File: src/rtl/cmp_event_tracker_if.sv
// Bundles the comparator sample stream and the tracker's registered results.
// The master side drives samples and clear; the slave side (the tracker) drives the results.
interface cmp_event_tracker_if #(
    parameter int CNT_W = 8
);
    logic             clear;
    logic             in_valid;
    logic [2:0]       cmp_code;
    logic [1:0]       state;
    logic             state_chg;
    logic             cross_up;
    logic             cross_dn;
    logic [CNT_W-1:0] eq_cnt;
    logic [CNT_W-1:0] gt_cnt;
    logic [CNT_W-1:0] lt_cnt;
    logic             err;

    modport master (
        output clear, in_valid, cmp_code,
        input  state, state_chg, cross_up, cross_dn, eq_cnt, gt_cnt, lt_cnt, err
    );

    modport slave (
        input  clear, in_valid, cmp_code,
        output state, state_chg, cross_up, cross_dn, eq_cnt, gt_cnt, lt_cnt, err
    );
endinterface

File: src/rtl/cmp_event_tracker.sv
// Debounces the comparator's one-hot result into a relation state, counts each class
// with saturation, and pulses on state changes, rank crossings and illegal codes.
module cmp_event_tracker #(
    parameter int CNT_W   = 8,
    parameter int RUN_LEN = 3
) (
    input  logic              clk,
    input  logic              rst_n,
    cmp_event_tracker_if.slave bus
);
    localparam int RUN_W = (RUN_LEN < 1) ? 1 : $clog2(RUN_LEN + 1);
    localparam logic [RUN_W-1:0] RUN_TGT = RUN_W'(RUN_LEN);
    localparam logic [CNT_W-1:0] CNT_MAX = {CNT_W{1'b1}};

    // The candidate reuses the state encoding, with IDLE meaning "no candidate".
    typedef enum logic [1:0] {
        IDLE  = 2'b00,
        EQUAL = 2'b01,
        ABOVE = 2'b10,
        BELOW = 2'b11
    } rel_e;

    rel_e             state_q, state_d, cand_q, cand_d, cls;
    logic [RUN_W-1:0] run_q, run_d, run_inc;
    logic [CNT_W-1:0] eq_q, gt_q, lt_q, eq_d, gt_d, lt_d;
    logic             chg_q, up_q, dn_q, err_q, chg_d, up_d, dn_d, err_d;
    logic             legal;

    function automatic logic [1:0] rank(input rel_e r);
        case (r)
            BELOW:   rank = 2'd0;
            EQUAL:   rank = 2'd1;
            ABOVE:   rank = 2'd2;
            default: rank = 2'd0;
        endcase
    endfunction

    always_ff @(posedge clk or negedge rst_n) begin
        if (!rst_n) begin
            state_q <= IDLE;
            cand_q  <= IDLE;
            run_q   <= '0;
            eq_q    <= '0;
            gt_q    <= '0;
            lt_q    <= '0;
            chg_q   <= 1'b0;
            up_q    <= 1'b0;
            dn_q    <= 1'b0;
            err_q   <= 1'b0;
        end else begin
            state_q <= state_d;
            cand_q  <= cand_d;
            run_q   <= run_d;
            eq_q    <= eq_d;
            gt_q    <= gt_d;
            lt_q    <= lt_d;
            chg_q   <= chg_d;
            up_q    <= up_d;
            dn_q    <= dn_d;
            err_q   <= err_d;
        end
    end

    // Illegal codes leave legal low, so they never touch the run in progress.
    always_comb begin
        legal = 1'b0;
        cls   = IDLE;
        case (bus.cmp_code)
            3'b001:  begin legal = bus.in_valid; cls = EQUAL; end
            3'b010:  begin legal = bus.in_valid; cls = ABOVE; end
            3'b100:  begin legal = bus.in_valid; cls = BELOW; end
            default: begin legal = 1'b0;         cls = IDLE;  end
        endcase
    end

    assign run_inc = run_q + RUN_W'(1);

    always_comb begin
        state_d = state_q;
        cand_d  = cand_q;
        run_d   = run_q;
        if (bus.clear) begin
            state_d = IDLE;
            cand_d  = IDLE;
            run_d   = '0;
        end else if (legal) begin
            if (cls == state_q) begin
                cand_d = IDLE;
                run_d  = '0;
            end else if (cls == cand_q && run_inc != RUN_TGT) begin
                run_d = run_inc;
            end else if (cls == cand_q || RUN_LEN == 1) begin
                state_d = cls;
                cand_d  = IDLE;
                run_d   = '0;
            end else begin
                cand_d = cls;
                run_d  = RUN_W'(1);
            end
        end
    end

    always_comb begin
        chg_d = !bus.clear && (state_d != state_q);
        up_d  = chg_d && (state_q != IDLE) && (rank(state_d) > rank(state_q));
        dn_d  = chg_d && (state_q != IDLE) && (rank(state_d) < rank(state_q));
        err_d = !bus.clear && bus.in_valid && !legal;
        eq_d  = eq_q;
        gt_d  = gt_q;
        lt_d  = lt_q;
        if (bus.clear) begin
            eq_d = '0;
            gt_d = '0;
            lt_d = '0;
        end else if (legal) begin
            if (cls == EQUAL && eq_q != CNT_MAX) eq_d = eq_q + CNT_W'(1);
            if (cls == ABOVE && gt_q != CNT_MAX) gt_d = gt_q + CNT_W'(1);
            if (cls == BELOW && lt_q != CNT_MAX) lt_d = lt_q + CNT_W'(1);
        end
    end

    assign bus.state     = state_q;
    assign bus.state_chg = chg_q;
    assign bus.cross_up  = up_q;
    assign bus.cross_dn  = dn_q;
    assign bus.err       = err_q;
    assign bus.eq_cnt    = eq_q;
    assign bus.gt_cnt    = gt_q;
    assign bus.lt_cnt    = lt_q;
endmodule
File: src/flat_wrapper.sv
// flat-port wrapper written by rule: the top's interface ports become plain ports
module cmp_event_tracker_flat 
#(
    parameter int CNT_W   = 8,
    parameter int RUN_LEN = 3
)
  (clk, rst_n, bus_clear, bus_in_valid, bus_cmp_code, bus_state, bus_state_chg, bus_cross_up, bus_cross_dn, bus_eq_cnt, bus_gt_cnt, bus_lt_cnt, bus_err);
  cmp_event_tracker_if #(.CNT_W(CNT_W)) bus_i ();
  input  logic clk;
  input  logic rst_n;
  input wire logic [$bits(bus_i.clear)-1:0] bus_clear;
  input wire logic [$bits(bus_i.in_valid)-1:0] bus_in_valid;
  input wire logic [$bits(bus_i.cmp_code)-1:0] bus_cmp_code;
  output wire logic [$bits(bus_i.state)-1:0] bus_state;
  output wire logic [$bits(bus_i.state_chg)-1:0] bus_state_chg;
  output wire logic [$bits(bus_i.cross_up)-1:0] bus_cross_up;
  output wire logic [$bits(bus_i.cross_dn)-1:0] bus_cross_dn;
  output wire logic [$bits(bus_i.eq_cnt)-1:0] bus_eq_cnt;
  output wire logic [$bits(bus_i.gt_cnt)-1:0] bus_gt_cnt;
  output wire logic [$bits(bus_i.lt_cnt)-1:0] bus_lt_cnt;
  output wire logic [$bits(bus_i.err)-1:0] bus_err;
  assign bus_i.clear = bus_clear;
  assign bus_i.in_valid = bus_in_valid;
  assign bus_i.cmp_code = bus_cmp_code;
  assign bus_state = bus_i.state;
  assign bus_state_chg = bus_i.state_chg;
  assign bus_cross_up = bus_i.cross_up;
  assign bus_cross_dn = bus_i.cross_dn;
  assign bus_eq_cnt = bus_i.eq_cnt;
  assign bus_gt_cnt = bus_i.gt_cnt;
  assign bus_lt_cnt = bus_i.lt_cnt;
  assign bus_err = bus_i.err;
  cmp_event_tracker #(.CNT_W(CNT_W), .RUN_LEN(RUN_LEN)) u_core (.clk(clk), .rst_n(rst_n), .bus(bus_i));
endmodule
File: config.mk
export PLATFORM = ihp-sg13g2
export DESIGN_NAME = cmp_event_tracker_flat
export DESIGN_NICKNAME = d
export VERILOG_FILES = /design/src/rtl/cmp_event_tracker_if.sv /design/src/rtl/cmp_event_tracker.sv /design/src/flat_wrapper.sv
export SDC_FILE = /design/constraint.sdc
export NUM_CORES = 1
export LEC_CHECK = 0
export BUFFER_PORTS_ARGS = -buffer_cell sg13g2_buf_4
export CAP_MARGIN = 15
export CORE_ASPECT_RATIO = 0.6
export CORE_MARGIN = 35
export CORE_UTILIZATION = 50
export DETAILED_ROUTE_END_ITERATION = 7
export PLACE_DENSITY = 0.79
export SLEW_MARGIN = 15
export SYNTH_ARGS = -nofsm -noshare
export SYNTH_HDL_FRONTEND = slang
export SYNTH_SLANG_ARGS = --single-unit
File: constraint.sdc
create_clock -name clk -period 1.1 [get_ports clk]
set_input_delay 0 -clock clk [delete_from_list [all_inputs] [get_ports clk]]
set_output_delay 0 -clock clk [all_outputs]
set_load 0.005 [all_outputs]
==> results of run 1 <==
final cells by class:
cell class / count / share of cell area, %
Clock buffer: 9 / 3.060
Clock inverter: 6 / 0.7650
Inverter: 14 / 1.785
Multi-Input combinational cell: 149 / 35.27
Sequential cell: 34 / 39.14
Timing Repair Buffer: 76 / 19.97
routing by layer:
layer | vias to the layer above | part of all wire (%) | GRT usage, %
Metal2 | 737 | 49 | 9.202
Metal5 | - | 0 | 0
Metal3 | 19 | 50 | 7.669
Metal4 | 0 | 1.3 | 0
Metal1 | 873 | - | -
worst min-delay path, delay by kind of cell:
kind	cells	cell delay, ps
compound gates	2	130
simple gates	1	50
buf+inv	1	80
power by group through the flow:
stage	Clock (W)	Combinational (W)	Sequential, W
detailed placement	0	0.000142	0.00171
global route	0.000692	0.000167	0.00169
CTS	0.000639	0.000152	0.00169
finish	0.000626	0.000152	0.00169
floorplan	0	0.0000846	0.00171
global placement	0	0.000140	0.00171
through the flow:
step	setup TNS, ps	hold WS [ps]	setup slack, ps	instance area (um^2)	instances
finish	0	69.94	28.43	4269	288
global route	-39.36	72.11	-15.72	4269	288
floorplan	0	97.01	23.55	3373	204
detailed placement	0	161.2	20.74	4010	266
global placement	0	158.9	86.22	4010	266
CTS	0	63.88	3.346	4238	285
sequential cells by signal, summed over array words and instances (netlist names):
name and count:
u_core.bus.eq_cnt 8, u_core.bus.gt_cnt 8, u_core.bus.lt_cnt 8, u_core.bus.state 2, u_core.cand_q 2, u_core.run_q 2, u_core.bus.cross_dn 1, u_core.bus.cross_up 1
u_core.bus.err 1, u_core.bus.state_chg 1
placed cells by master, fill, tap and decap left out, types with 3 or more instances in the layout:
cell           netlist  final
dfrbpq_1            34     31
and3_1               3      3
xnor2_1              9      9
o21ai_1             10     10
nand2b_1             5      5
nor4_1               4      4
a21o_1               3      3
nor2b_2              2      3
nor2b_1              8      7
dfrbpq_2             0      3
nor2_1              30     30
buf_4                1     45
nand3_1             11     11
and2_1               4      4
buf_1                3     34
nand2_1             14     14
inv_1               14     20
nand4_1              4      4
a21oi_1             15     15
xor2_1              10     10
dlygate4sd3_1        0      4
cell families (layout without fill, tap and decap cells):
| logic type | after synthesis | count (layout) | share of synthesized area [%] |
|---|---|---|---|
| buf+inv | 21 | 105 | 6.079 |
| compound gates | 31 | 31 | 9.036 |
| flops | 34 | 34 | 49.38 |
| xor+xnor | 19 | 19 | 8.177 |
| simple gates | 97 | 97 | 26.25 |
| mux | 2 | 2 | 1.076 |
repair_timing:
action | CTS | global route
setup endpoints to repair | 0 | 9
endpoints found under the hold margin | 6 | 0
gates resized for setup | 0 | 4
setup buffers | 0 | 3
hold buffers | 4 | 0
worst min path at each step:
stage,start,endpoint,cells after the start
global route,bus_cmp_code[2],u_core.bus.cross_dn,5
CTS,bus_cmp_code[2],u_core.bus.cross_dn,5
finish,bus_in_valid,u_core.run_q[0],4
floorplan,rst_n,u_core.bus.cross_dn,0
global placement,bus_clear,u_core.bus.state[1],2
detailed placement,bus_clear,u_core.bus.state[0],2
==> results.yml, run 1 <==
setup_path:
  crit_end: "u_core.bus.state[1]"
  max_stage_delay_ps: 220
  critical_path.startpoint: "u_core.cand_q[0]"
  worst_r2r_path_depth: 6
  cp.arrival_ps: 1190
  worstPathRequired_ps: 1220
  r2r_end: "u_core.bus.state[1]"
  r2r_slack_ps: 30
  cp.depth: 6
  worstReg2RegStart: "u_core.cand_q[0]"
  worst-path-max-fanout: 6
  endpoint_kind: "flip-flop"
  critPathKind: "reg2reg"
  path_cells: "nand3b_1 -> o21ai_1 -> a22oi_1 -> nor4_2 -> mux2_1 -> nor2b_1"
  cp_slowest_cell: "dfrbpq_2"
  startpoint_type: "flip-flop"
  crit_buf_inv: 0
  cp_top_family: "simple AND/OR/NAND/NOR gates"
sta:
  layout_worst_path_cycle_share_pct: 97.42
  fmax_mhz: 933.2
  setup_viol: 0
  drv_fanout: 0
  min_period_ps: 1072
  hold_viol_final: 0
  slew_violations: 0
  clock_skew_ps: 7.707
  max_slew_margin_pct: 90.89
  max_slew.worst_pin.slew_ps: 228.5
  rsz0062_at_grt: "true"
clocking:
  cts.htree.levels: 3
  cts_root_buf: "buf_4"
  clk_latency_ps: 230
  clockBufferDepth: 2
  cts_tree: "done"
  clk_pin_slew_worst_paths_ps: 40
  cts_sinks: 34
  numCtsBuffers: 9
power_and_ir_drop:
  p_int_w: 0.002065
  pwr-share-seq_pct: 68.5
  peakVddDrop_uv: 4138
  power_switching_w: 0.0004044
  power_frac_clock_pct: 25.3
  swShare_pct: 16.37
  power_density_mw_per_mm2: 578.5
  p_total_w: 0.002470
  cellLeakagePower_nw: 156.8
  p_comb_share_pct: 6.2
global_route:
  grt_pass1_vias: 1712
  grt_max_degree: 9
  antenna_found_initial: 0
  grt_pass1_wl_um: 11040
  grt_usage_pct: 4.182
  grt_remaining_overflow: 0
die:
  dieArea_mm2: 0.02352
  n_tap_cell: 0
  die_w_um: 176.0
  core_mm2: 0.006387
  num_rows: 16
  io_pins: 37
  die_h_um: 133.6
  initial_core_util_pct: 52.81
synthesis:
  yosys.area.top_type: "dfrbpq_1"
  synth_seq_cells: 34
  synthCells: 204
  yosysMostFrequentCell: "dfrbpq_1"
  avgSynthCellArea_um2: 16.53
  yosys-top-cells-area: "dfrbpq_1 49%, nor2_1 6.5%, xor2_1 4.3%"
  synth_top_area_share_pct: 49.38
  yosysSeqAreaShare_pct: 49.38
  synth_cell_type_count: 31
  ys.flop_type: "dfrbpq_1"
  yosysWarnings: 1
  syn_area_mm2: 0.003373
  synth_common_cells: "34 x dfrbpq_1, 30 x nor2_1, 15 x a21oi_1"
  synth_nets: 211
route:
  drcViolationCount: 0
  drtAntennaViolNets: 0
  wl_per_cell_um: 24.36
  drt_iter0_drc: 108
  finalWirelength_um: 7016
  wl_metal4_um: 91
  wl_metal2_um: 3432
  route.metal3.wl_um: 3492
  vias_per_cell: 5.656
  drtPass1Iterations: 4
  via_count: 1629
finish:
  nets: 291
  layout-drive-gt1-share_pct: 20.14
  fillers: 321
  diodes: 0
  postLayoutCoreUtil_pct: 66.85
  syn_to_final_growth_pct: 26.57
  seqCellArea_mm2: 0.001671
  multi_input_area_mm2: 0.001506
hold_path:
  hp-class: "in2reg"
placed_design:
  gp_congestion: 0.5168
  dp_hpwl_um: 5616
  port_buffers: 36
job:
  cap_violations: 0
status:
  status: "completed"
Note: power is estimated with default switching activity, not from simulation.
==> run 2, diff against run 1 <==
- ABC_AREA: default -> 1
- CORE_ASPECT_RATIO: 0.6 -> default
==> results.yml, run 2 <==
status:
  status: "finished, violations left"
  violations: "negative setup slack"
finish:
  nets: 329
  mostFrequentLayoutCells: "47 x buf_1, 45 x buf_4, 31 x dfrbpq_1"
  final_common_cell: "buf_1"
  layout-drive-gt1-share_pct: 36.50
  syn_to_final_growth_pct: 40.85
  post-route-cell-area_mm2: 0.004511
  diodes: 0
hold_path:
  hp-class: "in2reg"
  min_from: "bus_clear"
  whs_path_depth: 4
sta:
  max_slew.worst_pin.slew_ps: 227.0
  layout_setup_ws_ps: -26.50
  whs_ps: 45.88
  clock_skew_ps: 8.357
  max_slew_margin_pct: 90.95
  slew_violations: 0
  hold_viol_final: 0
  fmax_mhz: 887.7
  min_period_ps: 1126
  rsz0062_at_grt: "true"
  drv_fanout: 0
  setup_viol: 2
  layout_worst_path_cycle_share_pct: 102.4
setup_path:
  worstReg2RegStart: "u_core.cand_q[0]"
  max_stage_delay_ps: 210
  cp_top_family: "simple AND/OR/NAND/NOR gates"
  cpMostUsedCell: "nand2_1"
  critical_path.startpoint: "u_core.cand_q[0]"
  cp.depth: 12
  worst_r2r_path_depth: 12
  crit_buf_inv: 1
  worstPathRequired_ps: 1210
  path_cells: "nand3_1 -> nand2_2 -> nor2_2 -> nand3_1 -> buf_1 -> nand2_1 -> nor2b_2 -> nand2_1 -> nand2_1 -> nand2_1 -> nand2_1 -> nor2_1"
  endpoint_kind: "flip-flop"
  startpoint_type: "flip-flop"
  critPathKind: "reg2reg"
  cp.arrival_ps: 1230
  worst-path-max-fanout: 4
  cp_slowest_cell: "dfrbpq_2"
global_route:
  antenna_found_initial: 0
  grt_remaining_overflow: 0
  grt_max_degree: 9
  grt_usage_pct: 3.928
  grt_pass1_vias: 1650
  grt_pass1_wl_um: 9806
placed_design:
  placed_area_mm2: 0.004003
  port_buffers: 36
  dp_hpwl_um: 5288
  gp_congestion: 0.5029
synthesis:
  synthCells: 222
  yosysSeqAreaShare_pct: 52.01
  yosys.area.top_type: "dfrbpq_1"
  synth_nets: 229
  yosys-top-cells-area: "dfrbpq_1 52%, nor2_1 8.8%, nand2_1 5.9%"
  synth_top_area_share_pct: 52.01
  synth_seq_cells: 34
  yosysWarnings: 1
  synth_cell_type_count: 22
  ys.flop_type: "dfrbpq_1"
  avgSynthCellArea_um2: 14.43
  synth_common_cells: "39 x nor2_1, 34 x dfrbpq_1, 31 x inv_1"
  syn_area_mm2: 0.003202
  yosysMostFrequentCell: "nor2_1"
clocking:
  cts_sinks: 34
  clk_pin_slew_worst_paths_ps: 40
  numCtsBuffers: 9
  clockBufferDepth: 2
  cts.htree.levels: 3
  cts_root_buf: "buf_4"
  clk_latency_ps: 220
  cts_tree: "done"
die:
  dieArea_mm2: 0.02251
  initial_core_util_pct: 53.16
  io_pins: 37
  die_w_um: 150.0
  n_tap_cell: 0
  die_h_um: 150.0
  core_mm2: 0.006024
  num_rows: 20
power_and_ir_drop:
  cellLeakagePower_nw: 126.8
  peakVddDrop_uv: 8583
  power_density_mw_per_mm2: 551.9
route:
  drtPass1Iterations: 4
  wl_per_cell_um: 21.25
  drt_iter0_drc: 64
  drtAntennaViolNets: 0
  route.metal3.wl_um: 2803
  drcViolationCount: 0
  wl_metal2_um: 3978
  wl_metal4_um: 145
  vias_per_cell: 5.255
  via_count: 1713
  finalWirelength_um: 6927
job:
  cap_violations: 0
run 2: cell count changes in the layout (fill, tap and decap cells not counted), moves of 5 or more:
cell     previous run  this run
a21oi_1            15         8
buf_1              34        47
buf_2               2         7
inv_1              20        28
inv_2               0         9
nand2_2             0        18
nor2_1             30        25
nor2_2              2        16
nor3_1              2        10
nor3_2              2        10
xnor2_1             9         2
xor2_1             10         0
run 2: power breakdown:
group / switching [W] / internal [W]
Clock: 0.000297 / 0.000316
Combinational: 0.000105 / 0.0000732
Sequential: 0.00000673 / 0.00169
run 2: cell families (layout without fill, tap and decap cells):
family | after synthesis | after routing | share of synthesized area, %
buf+inv | 37 | 141 | 7.082
flops | 34 | 34 | 52.01
xor+xnor | 2 | 2 | 0.9065
simple gates | 132 | 132 | 35.01
compound gates | 17 | 17 | 4.986
run 2: what timing repair did:
action                     4_1_cts  5_1_grt
pin swaps                        1       17
resized for setup                3       57
gates cloned                     0        0
setup buffers                    3       11
hold buffers                     2        0
setup endpoints to repair        6       29
hold endpoints to repair         5        0
run 2: per-layer routing:
layer   global-route usage, %  up-vias  share of wire, %
Metal5                      0        -                 0
Metal3                  6.252       29                40
Metal4                      0        0               2.1
Metal2                  9.833      742                57
Metal1                      -      942                 -
run 2: worst paths after layout:
path | to | slack [ps]
max in group asynchronous | u_core.bus.lt_cnt[2] | 450
max | u_core.bus.cross_dn | -30
max reg2reg | u_core.bus.cross_dn | -30
min in group asynchronous | u_core.bus.gt_cnt[1] | 360
min reg2reg | u_core.run_q[1] | 310
min | u_core.bus.state_chg | 50
run 2: area by class of cell:
| class | instances | area (um^2) |
|---|---|---|
| Timing Repair Buffer | 92 | 959.8 |
| Inverter | 34 | 217.7 |
| Clock buffer | 9 | 130.6 |
| Fill cell | 268 | 1513 |
| Multi-Input combinational cell | 151 | 1499 |
| Clock inverter | 6 | 32.66 |
| Sequential cell | 34 | 1671 |
run 2: tightest hold or removal path: stages:
cell,delay [ps]
buf_4,80
inv_2,70
nand2_2,50
inv_1,20
run 2: metrics by stage:
| stage | setup TNS [ps] | std cells | util, % | power [W] | worst slack [ps] |
|---|---|---|---|---|---|
| global placement | -151.5 | 297 | 66.45 | 0.001878 | -54.80 |
| floorplan | 0 | 222 | - | 0.001799 | 55.83 |
| finish | -39.79 | 326 | 74.88 | 0.002489 | -26.50 |
| CTS | -20.69 | 317 | 70.24 | 0.002492 | -20.69 |
| global route | -1589 | 326 | 74.88 | 0.002575 | -139.4 |
| detailed placement | -547.6 | 297 | 66.45 | 0.001881 | -109.4 |
==> run 3, diff against run 2 <==
- PLACE_DENSITY: 0.79 -> 0.76
- clock period: 1.1 -> 1.5 ns (I/O delays scaled with it)
==> results.yml, run 3 (synthesized netlist as in run 2, its figures left out) <==
route:
  vias_per_cell: 5.525
  via_count: 1547
  top_layer: "Metal4"
  drtAntennaViolNets: 0
  wl_metal2_um: 3278
  finalWirelength_um: 6075
  route.metal3.wl_um: 2624
  drt_iter0_drc: 111
  drtPass1Iterations: 5
  wl_metal4_um: 172
  wl_per_cell_um: 21.70
  drcViolationCount: 0
setup_path:
  path_cells: "nand3_1 -> inv_1 -> nand4_1 -> nor2b_1 -> a21oi_1 -> inv_1 -> nor2_1 -> nand2_1 -> nor2b_1 -> nor3_1"
  startpoint_type: "flip-flop"
  worst_r2r_path_depth: 10
  r2r_slack_ps: 220
  max_stage_delay_ps: 220
  critPathKind: "reg2reg"
  endpoint_kind: "flip-flop"
  cp_top_family: "simple AND/OR/NAND/NOR gates"
  cp.arrival_ps: 1360
  worstPathRequired_ps: 1590
  r2r_end: "u_core.bus.lt_cnt[4]"
  worstReg2RegStart: "u_core.bus.lt_cnt[0]"
  cp_slowest_cell: "dfrbpq_1"
  crit_buf_inv: 2
  worst-path-max-fanout: 4
global_route:
  grt_pass1_vias: 1555
  grt_max_degree: 9
  antenna_found_initial: 0
  grt_usage_pct: 3.888
  grt_pass1_wl_um: 9590
  grt_remaining_overflow: 0
sta:
  fin_tns_setup_ps: 0
  fmax_mhz: 783.3
  layout_worst_path_cycle_share_pct: 85.11
  setup_viol: 0
  rsz0062_at_grt: "false"
  max_slew_margin_pct: 90.83
  clock_skew_ps: 3.649
  drv_fanout: 0
  layout_setup_ws_ps: 223.4
  slew_violations: 0
  max_slew.worst_pin.slew_ps: 230.0
  hold_viol_final: 0
  min_period_ps: 1277
finish:
  nets: 283
  mostFrequentLayoutCells: "45 x buf_4, 39 x nor2_1, 37 x inv_1"
  final_common_cell: "buf_4"
  diodes: 0
  fillers: 311
  syn_to_final_growth_pct: 23.40
  postLayoutCoreUtil_pct: 65.60
  layout-drive-gt1-share_pct: 21.43
power_and_ir_drop:
  power_frac_clock_pct: 24.9
  power_switching_w: 0.0002875
  p_int_w: 0.001512
  power_density_mw_per_mm2: 455.3
  swShare_pct: 15.98
  pwr-share-seq_pct: 69.2
  cellLeakagePower_nw: 153.9
  p_comb_share_pct: 5.9
  peakVddDrop_uv: 2847
hold_path:
  min_from: "bus_clear"
  holdPathEnd: "u_core.bus.gt_cnt[7]"
  hp-class: "in2reg"
  whs_path_depth: 3
clocking:
  ctsHoldBuffers: 2
  cts_setup_buffers: 0
  cts_root_buf: "buf_4"
  ctsResizeCount: 0
  cts.htree.levels: 3
  clk_pin_slew_worst_paths_ps: 40
  clockBufferDepth: 2
  cts_tree: "done"
  cts_sinks: 34
  numCtsBuffers: 9
  clk_latency_ps: 220
placed_design:
  place_ws_ps: 233.5
  dp_hpwl_um: 5040
  gp_congestion: 0.4933
  port_buffers: 36
die:
  die_h_um: 150.0
  initial_core_util_pct: 53.16
  dieArea_mm2: 0.02251
  die_w_um: 150.0
  core_mm2: 0.006024
  n_tap_cell: 0
  io_pins: 37
  num_rows: 20
job:
  cap_violations: 0
status:
  status: "completed"
-- run 3: cell types whose count changed in the layout (fill, tap and decap cells not counted), moves of 8 or more --
| cell | delta |
|---|---|
| nor3_2 | -10 |
| nor2_1 | +14 |
| buf_1 | -40 |
| nand2_2 | -11 |
| nor3_1 | +10 |
| inv_1 | +9 |
| inv_2 | -8 |
| nand2_1 | +11 |
| nor2_2 | -14 |
-- run 3: cell type report --
type	instances	area [um^2]	share of cell area [%]
flip-flops and latches	34	1666	42.15
multi-input cells	151	1310	33.15
repair buffers	46	615.1	15.56
inverters	34	197.8	5.005
clock buffers	9	130.6	3.306
clock inverters	6	32.66	0.8264
-- run 3: worst max-delay path by stage --
stage                         start                    to  slack [ps]  cells past startpoint
3_3_place_gp        bus_cmp_code[0]   u_core.bus.cross_dn         300                     15
2_1_floorplan      u_core.cand_q[1]   u_core.bus.cross_dn         460                     12
5_1_grt        u_core.bus.lt_cnt[1]  u_core.bus.lt_cnt[4]         120                     10
3_5_place_dp        bus_cmp_code[2]   u_core.bus.cross_dn         230                     14
6_report       u_core.bus.lt_cnt[0]  u_core.bus.lt_cnt[4]         220                     10
4_1_cts        u_core.bus.lt_cnt[1]  u_core.bus.lt_cnt[4]         230                     10
-- run 3: routing by layer --
layer / vias to the layer above / GRT usage, %
Metal5: - / 0
Metal4: 0 / 0
Metal3: 30 / 6.315
Metal2: 663 / 9.573
Metal1: 854 / -
-- run 3: per-stage QoR --
stage          power, W  cells  hold slack (ps)  instance area [um^2]
2_1_floorplan  0.001319    222            97.01                  3202
3_3_place_gp   0.001363    263            210.8                  3756
3_5_place_dp   0.001364    263            205.6                  3756
4_1_cts        0.001820    280            83.54                  3952
5_1_grt        0.001870    280            94.83                  3952
6_report       0.001799    280            102.4                  3952
-- run 3: power groups by stage --
stage | Clock (W) | Sequential [W] | Combinational (W)
5_1_grt | 0.000507 | 0.00124 | 0.000119
4_1_cts | 0.000467 | 0.00124 | 0.000108
2_1_floorplan | 0 | 0.00126 | 0.0000595
3_5_place_dp | 0 | 0.00126 | 0.000104
6_report | 0.000447 | 0.00125 | 0.000107
3_3_place_gp | 0 | 0.00126 | 0.000103
-- run 3: worst reg2reg max path, stage by stage (launching register included) --
cell	delay (ps)
dfrbpq_1	220
nand3_1	130
inv_1	60
nand4_1	140
nor2b_1	120
a21oi_1	130
inv_1	70
nor2_1	60
nand2_1	60
nor2b_1	60
nor3_1	90
